## src/rtl/tag_gen_pkg.sv

```systemverilog
// tag_gen_pkg: shared state encoding and key-slice width helper for the tag engine.
package tag_gen_pkg;
  typedef enum logic [1:0] {IDLE, BUSY, DONE} state_e;
  function automatic int key_slice_w(input int tag_w);
    return 1 + $clog2(tag_w);
  endfunction
endpackage

```

## src/rtl/tag_block_xform.sv

```systemverilog
// tag_block_xform: optional invert then rotate-left of one TAG_W block.
module tag_block_xform #(
  parameter int TAG_W = 8,
  parameter int KS    = 4
) (
  input  logic [TAG_W-1:0] blk_in,
  input  logic             flip,
  input  logic [KS-2:0]    rot,
  output logic [TAG_W-1:0] blk_out
);
  logic [TAG_W-1:0]   f;
  logic [2*TAG_W-1:0] d;
  assign f = flip ? ~blk_in : blk_in;
  // Shifting the doubled word leaves the rotated value in the upper half.
  assign d = {f, f} << rot;
  assign blk_out = d[2*TAG_W-1 -: TAG_W];
endmodule

```

## src/rtl/tag_gen_engine.sv

```systemverilog
// tag_gen_engine: iterative keyed XOR-fold tag generator, one block per cycle.
// Optional TAG_CHECK_EN adds in_exp_tag/out_mismatch comparison against an expected tag.
module tag_gen_engine
  import tag_gen_pkg::*;
#(
  parameter int DATA_W  = 32,
  parameter int TAG_W   = 8,
  parameter int NUM_BLK = DATA_W / TAG_W,
  localparam int KS     = key_slice_w(TAG_W),
  localparam int KEY_W  = NUM_BLK * KS,
  parameter logic [KEY_W-1:0] KEY_RESET = '0
) (
  input  logic              clk,
  input  logic              reset,
  input  logic              key_wr,
  input  logic [KEY_W-1:0]  key_in,
  input  logic              in_valid,
  output logic              in_ready,
  input  logic [DATA_W-1:0] in_data,
  output logic              out_valid,
  input  logic              out_ready,
  output logic [TAG_W-1:0]  out_tag
`ifdef TAG_CHECK_EN
  ,
  input  logic [TAG_W-1:0]  in_exp_tag,
  output logic              out_mismatch
`endif
);
  localparam int CW = NUM_BLK > 1 ? $clog2(NUM_BLK) : 1;
  localparam logic [CW-1:0] LAST = CW'(NUM_BLK - 1);
  state_e            state_q, state_d;
  logic [KEY_W-1:0]  key_q, key_d, snap_q, snap_d;
  logic [DATA_W-1:0] data_q, data_d;
  logic [CW-1:0]     cnt_q, cnt_d;
  logic [TAG_W-1:0]  acc_q, acc_d, tag_q, tag_d, blk, xf, nxt;
  logic [KS-1:0]     slc;
  logic              accept;
  assign blk = data_q[cnt_q*TAG_W +: TAG_W];
  assign slc = snap_q[cnt_q*KS +: KS];
  assign nxt = acc_q ^ xf;
  assign in_ready  = state_q == IDLE;
  assign out_valid = state_q == DONE;
  assign out_tag   = tag_q;
  assign accept    = in_ready && in_valid;
  tag_block_xform #(.TAG_W(TAG_W), .KS(KS)) u_xf (
    .blk_in (blk),
    .flip   (slc[KS-1]),
    .rot    (slc[KS-2:0]),
    .blk_out(xf)
  );
  always_comb begin
    state_d = state_q;
    key_d   = key_wr ? key_in : key_q;
    snap_d  = snap_q;
    data_d  = data_q;
    cnt_d   = cnt_q;
    acc_d   = acc_q;
    tag_d   = tag_q;
    if (accept) begin
      state_d = BUSY;
      data_d  = in_data;
      snap_d  = key_q;
      cnt_d   = '0;
      acc_d   = '0;
    end else if (state_q == BUSY) begin
      acc_d   = nxt;
      cnt_d   = cnt_q == LAST ? cnt_q : cnt_q + 1'b1;
      tag_d   = cnt_q == LAST ? nxt : tag_q;
      state_d = cnt_q == LAST ? DONE : BUSY;
    end else if (state_q == DONE && out_ready) begin
      state_d = IDLE;
    end
  end
  always_ff @(posedge clk) begin
    if (reset) begin
      state_q <= IDLE;
      key_q   <= KEY_RESET;
      snap_q  <= '0;
      data_q  <= '0;
      cnt_q   <= '0;
      acc_q   <= '0;
      tag_q   <= '0;
    end else begin
      state_q <= state_d;
      key_q   <= key_d;
      snap_q  <= snap_d;
      data_q  <= data_d;
      cnt_q   <= cnt_d;
      acc_q   <= acc_d;
      tag_q   <= tag_d;
    end
  end
`ifdef TAG_CHECK_EN
  logic [TAG_W-1:0] exp_q;
  logic             mis_q;
  assign out_mismatch = mis_q;
  always_ff @(posedge clk) begin
    if (reset) begin
      exp_q <= '0;
      mis_q <= 1'b0;
    end else begin
      if (accept) exp_q <= in_exp_tag;
      if (state_q == BUSY && cnt_q == LAST) mis_q <= nxt != exp_q;
    end
  end
`endif
endmodule
```

## config.mk

```make
export PLATFORM = ihp-sg13g2
export DESIGN_NAME = tag_gen_engine
export DESIGN_NICKNAME = d
export VERILOG_FILES = /design/src/rtl/tag_gen_pkg.sv /design/src/rtl/tag_block_xform.sv /design/src/rtl/tag_gen_engine.sv
export SDC_FILE = /design/constraint.sdc
export NUM_CORES = 1
export LEC_CHECK = 0
export BUFFER_PORTS_ARGS = -buffer_cell sg13g2_buf_2
export CAP_MARGIN = 20
export CORE_ASPECT_RATIO = 1.1
export CORE_MARGIN = 20
export CORE_UTILIZATION = 29
export DETAILED_ROUTE_END_ITERATION = 10
export PLACE_DENSITY = 0.46
export SLEW_MARGIN = 40
export SYNTH_ARGS = -nofsm -noshare
export SYNTH_HDL_FRONTEND = slang
export SYNTH_HIERARCHICAL = 1
export SYNTH_SLANG_ARGS = --single-unit
```

## constraint.sdc

```tcl
create_clock -name clk -period 3.45 [get_ports clk]
set_clock_uncertainty 0.15 [all_clocks]
set_input_delay 0.1725 -clock clk [delete_from_list [all_inputs] [get_ports clk]]
set_output_delay 0.1725 -clock clk [all_outputs]
set_load 0.01 [all_outputs]
```

==> results.md, run 1 <==
* Status: finished, violations left
* Violated checks: fanout limit
* Vias in the first global route at 4055
* Non-filler cells, final at 674
* Fin area at 10970 um2
* Nets at 717
* First-pass GRT wire length at 26470 um
* Die ar. at 43730 um2
* Metal4 GRT Util at 0%
* LEAKAGE at 1121 nW
* Fin crit period at 2.121 ns
* Clk buf depth at 2
* Seq cells post-synth at 84
* Routability congestion estimate at 0.5005
* Worst Path Class, Setup: reg2reg
* Setup violations, final at 0
* Hold_ws at 0.08303 ns
* CTS tree: built
* Max transition margin at 85.18%
* Yosys cell types at 27
* Initial antenna violation count at 0
* Post-CTS setup repair buffer count at 0
* Worst setup margin at 1.329 ns
* Routed WL at 16540 um
* IO Pins at 63
* CTS resizes at 0
* Fmax at 471.5 MHz
* Die Wd at 201.2 um
* Antenna Nets Post-Route at 0
* Sum Neg Setup Slack at 0 ns
* # diodes at 0
* Unrepaired setup endpoints after global routing: no
* Critical path endpoint category: register
* GRT Residual Overflow at 0
* Vias/cell at 5.420
* Worst path slowest cell: buf_1
* Utilization after layout at 39.22%
* Pwr Density at 241.4 nW/um2
* Startpoint Class: register
* Total track usage at 5.264%
* Yosys warns at 4
* Place WS at 1.316 ns
* Detailed Place HPWL at 12940 um
* Area Overhead vs Synth at 32.28%
* Seq/Total Area, Yosys at 49.64%
* Post-route total power at 2.648 mW
* Post-synthesis cell area at 8290 um2
* H-tree depth at 4
* DRC at 0
* Crit path max fanout at 8
* Max-cap violations at 0
* Share of layout cells above drive strength 1 at 12.31%
* Hold_buf cts at 56
* Vias at 3653
* Primary FF master, synth: dfrbpq_1
* Initial core utilization at 29.65%
* Final period util at 61.48%
* Fin. Hold Viols at 0
* Die height at 217.3 um
* Max-slew violations at 0
* Clock buffer count from CTS at 17
* Largest net degree at the start of global routing at 17
* TritonRoute pass-1 iters at 4
* VDD IR-drop max at 3.662 mV
* Max-fanout violation count at 1
* Mean Syn Cell Area at 19.01 um2
* Core Footprint at 27960 um2
* Avg WL per Cell at 24.53 um
* Std-Cell Rows at 46
* Worst Path Arrival at 2.13 ns
* Clock transition at path regs at 0.03 ns
* GR peak layer: Metal2
* CTS root buf: buf_8
* Crit path largest cell delay at 0.35 ns
* Metal3 Track Usage GR at 8.501%
* # port buffers at 62
* Skew-Pair Late Insertion Delay at 0.30 ns
* Placement Cell Area at 9237 um2
* DRT iter0 DRCs at 123
* Tap cell count at 0
* Critical path cell sequence: buf_1 > mux4_1 > mux2_1 > xor2_1 > mux4_1 > nand3b_1 > xor2_1 > nor3_1
* Metal2 usage at 12.95%
* Synth Instances at 436
* Cell count after placement at 589
* Clk sinks at 84
* Critical Path RT at 3.46 ns
* HP Class: in2reg
* Worst-Margin Slew at 0.3715 ns
[logic make-up (layout without fill, tap and decap cells)]
group	Yosys count	in the layout	share of synthesized area [%]
AOI/OAI and AO/OA	123	123	13.55
xor gates and xnor gates	24	24	4.202
buffers and inverters	49	204	7.595
DFF	84	84	49.64
muxes	28	28	10.94
other	1	84	0.08755
and+or+nand+nor	127	127	13.99
[layout by cell type, fill, tap and decap left out, drive strengths merged]
cell           n
a221oi         1
nor2b          3
nand3         48
xor2          24
nor3          27
dlygate4sd3   56
a21oi         73
tiehi         84
nor2           3
a22oi          1
mux4          20
mux2           8
o21ai         48
buf          134
nand3b         8
nand2         17
inv           14
nor4           1
and2           1
nand2b        19
dfrbpq        84
[Yosys cell counts, types with 3 or more instances]
library cell	count	area [um2]
buf_2	9	81.65
o21ai_1	48	435.5
buf_4	5	72.58
mux4_1	20	762.0
nand2b_1	18	163.3
nand2_1	17	123.4
nor2_1	3	21.77
nand3_1	48	435.5
mux2_1	8	145.2
buf_1	22	159.7
a21oi_1	73	662.3
buf_8	9	212.3
nor3_1	27	244.9
xor2_1	24	348.4
dfrbpq_1	84	4115
nand3b_1	8	101.6
[area by class of cell]
class                      instances  area (um2)
fill                            1776       16990
sequential                        84        4115
multi-input combinational        302        3538
timing repair buffer             173        1876
clock buffer                      17       749.3
tie                               84       609.6
clock inverter                    12       65.32
inverter                           2       12.70
[path summary, 6_finish.rpt]
check	end	depth (start not counted)	start	slack, ns
worst max-delay path	acc_q[5]	8	cnt_q[0]	1.33
worst min-delay path	data_q[1]	4	in_valid	0.08
worst min register to register	out_tag[2]	2	out_tag[2]	0.14
worst max register to register	acc_q[5]	8	cnt_q[0]	1.33
[per-layer routing]
layer	wire (um)	share of wire, %
Metal5	0	0
Metal4	97	0.59
Metal3	7205	44
Metal2	9232	56
[registers in the layout, summed over array words and instances (netlist names)]
| signal | count |
|---|---|
| data_q | 32 |
| acc_q | 8 |
| out_tag | 8 |
| state_q | 2 |
| cnt_q | 2 |
| snap_q | 16 |
| key_q | 16 |
[worst max-delay path: cells and delay by family, from the launching register on]
kind,cells,cell delay [ns]
XOR/XNOR,2,0.27
buffers and inverters,1,0.35
flip-flops,1,0.27
AND/OR/NAND/NOR,2,0.20
multiplexers,3,0.73
[power by group]
group          internal, mW  switching (mW)  total, mW
Sequential             1.37          0.0175       1.38
Clock                 0.704           0.322       1.03
Combinational         0.125           0.110      0.235
Power figures use the tool's default switching activity.
==> run 2: changes to the inputs <==
Settings changed: PLACE_DENSITY 0.46 to 0.48.
Clock period 3.45 ns to 1.81 ns, I/O delays scaled along.
==> run 2 against run 1 <==
The flow still finishes with violations (fanout limit); via count rose by 3.0%; maximum frequency rose by 23%; clock power rose by 91%; wire length rose by 4.3%; critical path depth rose by 1; die area did not move; flip-flop and latch count did not move; clock-buffer cell count did not move; combinational power rose by 100%; design area rose by 2.6%; hold slack got worse by 0.075 ns; largest power group unchanged.
==> results.md, run 2 (same netlist as run 1, synthesis figures left out) <==
* Violated checks: fanout limit (unchanged)
* Max-fanout violation count at 1 (unchanged)
* Placement Cell Area at 9350 um2 (was 9237 um2)
* Max-slew violations at 0 (unchanged)
* GRT Residual Overflow at 0 (unchanged)
* Vias in the first global route at 4119 (was 4055)
* DRT iter0 DRCs at 154 (was 123)
* Metal3 WL at 7335 um (was 7205 um)
* Metal2 Routed Length at 9662 um (was 9232 um)
* Worst setup margin at 0.08071 ns (was 1.329 ns)
* Final period util at 95.54% (was 61.48%)
* VDD IR-drop max at 13.80 mV (was 3.662 mV)
* Largest Register: data_q (unchanged)
* Max reg flops at 32 (unchanged)
* TritonRoute pass-1 iters at 4 (unchanged)
* Die Wd at 201.2 um (unchanged)
* Worst Path Class, Setup: reg2reg (unchanged)
* Max transition margin at 90.31% (was 85.18%)
* Routed wl Metal4 at 249 um (was 97 um)
* Fmax at 578.3 MHz (was 471.5 MHz)
* CTS root buf: buf_8 (unchanged)
* Non-filler cells, final at 694 (was 674)
* Cell count after placement at 599 (was 589)
* Antenna Nets Post-Route at 0 (unchanged)
* Die height at 217.3 um (unchanged)
* Fillers at 1743 (was 1776)
* Vias/cell at 5.424 (was 5.420)
* Largest net degree at the start of global routing at 17 (unchanged)
* Startpoint Class: register (unchanged)
* CTS tree: built (unchanged)
* # diodes at 0 (unchanged)
* Fin area at 11260 um2 (was 10970 um2)
* Sum Neg Setup Slack at 0 ns (unchanged)
* # port buffers at 62 (unchanged)
* Worst-Margin Slew at 0.2429 ns (was 0.3715 ns)
* Skew-Pair Late Insertion Delay at 0.30 ns (about the same)
* Core Footprint at 27960 um2 (unchanged)
* Die ar. at 43730 um2 (unchanged)
* Share of layout cells above drive strength 1 at 13.40% (was 12.31%)
* LEAKAGE at 1111 nW (was 1121 nW)
* Detailed Place HPWL at 13050 um (was 12940 um)
* Initial antenna violation count at 0 (unchanged)
* Critical path endpoint category: register (unchanged)
* Worst hold stages at 4 (unchanged)
* Area Overhead vs Synth at 35.78% (was 32.28%)
* First-pass GRT wire length at 27170 um (was 26470 um)
* Setup violations, final at 0 (unchanged)
* Tap cell count at 0 (unchanged)
* Max-cap violations at 0 (unchanged)
* Top Layer Used: Metal4 (unchanged)
* Std-Cell Rows at 46 (unchanged)
* Pwr Density at 451.5 nW/um2 (was 241.4 nW/um2)
* Place WS at 0.01913 ns (was 1.316 ns)
* Clock buffer count from CTS at 17 (unchanged)
* Routed WL at 17250 um (was 16540 um)
* Routability congestion estimate at 0.5010 (was 0.5005)
* Fin. Hold Viols at 0 (unchanged)
* Clk buf depth at 2 (unchanged)
* Worst Path Arrival at 1.74 ns (was 2.13 ns)
* Fin crit period at 1.729 ns (was 2.121 ns)
* Most frequent cells in the layout: 84 x tiehi, 83 x dfrbpq_1, 73 x a21oi_1 (was 84 x dfrbpq_1, 84 x tiehi, 73 x a21oi_1)
* Crit path max fanout at 8 (unchanged)
* DRC at 0 (unchanged)
* Status: finished, violations left (unchanged)
* Critical Path RT at 1.83 ns (was 3.46 ns)
* Clock transition at path regs at 0.03 ns (about the same)
* Nets at 737 (was 717)
* Initial core utilization at 29.65% (unchanged)
* Avg WL per Cell at 24.85 um (was 24.53 um)
* R2R depth at 9 (was 8)
* Unrepaired setup endpoints after global routing: yes (was no)
* Largest registers: data_q (32), key_q (16), snap_q (16) (unchanged)
* H-tree depth at 4 (unchanged)
* Clk sinks at 84 (unchanged)
* Total track usage at 5.417% (was 5.264%)
* HP Class: in2reg (unchanged)
* Vias at 3764 (was 3653)
* IO Pins at 63 (unchanged)
* Commonest non-fill, non-tap cell in the layout: tiehi
run 2: routing by layer:
layer	track usage [%]	vias to the layer above
Metal4	0	0
Metal2	13.76	1657
Metal5	0	-
Metal3	8.405	30
Metal1	-	2077
run 2: critical path: stages (launching register included):
cell      delay, ns
dfrbpq_2       0.23
buf_4          0.15
mux4_1         0.24
buf_4          0.11
xor2_1         0.17
mux4_1         0.23
buf_1          0.09
xor2_1         0.10
nor3_1         0.05
nor3_1         0.09
run 2: final cells by class:
cell class / count / area, um2 / share of cell area (%)
Sequential cell: 84 / 4117 / 36.57
Multi-Input combinational cell: 302 / 3538 / 31.43
Timing Repair Buffer: 193 / 2165 / 19.23
Clock buffer: 17 / 749.3 / 6.657
Tie cell: 84 / 609.6 / 5.416
Clock inverter: 12 / 65.32 / 0.5803
Inverter: 2 / 12.70 / 0.1128
run 2: path summary, 6_finish.rpt:
kind,start,end,slack [ns]
hold reg to reg,out_tag[2],out_tag[2],0.14
hold / removal,key_wr,key_q[8],0.008
setup / recovery,cnt_q[0],out_tag[6],0.08
setup reg to reg,cnt_q[0],out_tag[6],0.08
run 2: timing repair:
action                                  4_1_cts  5_1_grt
setup buffers                                 0        3
endpoints found under the hold margin        57        0
gates resized for setup                       0        4
endpoints found under the setup margin        0       14
hold buffers                                 63        0
run 2: where the power goes:
part | switching [mW] | internal, mW | total (mW)
registers | 0.0337 | 2.61 | 2.64
clock network | 0.625 | 1.34 | 1.97
logic | 0.215 | 0.258 | 0.474
total | 0.874 | 4.21 | 5.08
run 2: stage by stage:
step,util (%),total power [mW],hold slack [ns]
after floorplan,-,2.949,0.04626
after detailed placement,33.44,3.045,0.1208
after CTS,40.03,5.111,0.001036
after global routing,40.26,5.245,0.03017
final,40.26,5.082,0.008343
after global placement,33.44,3.040,0.1180
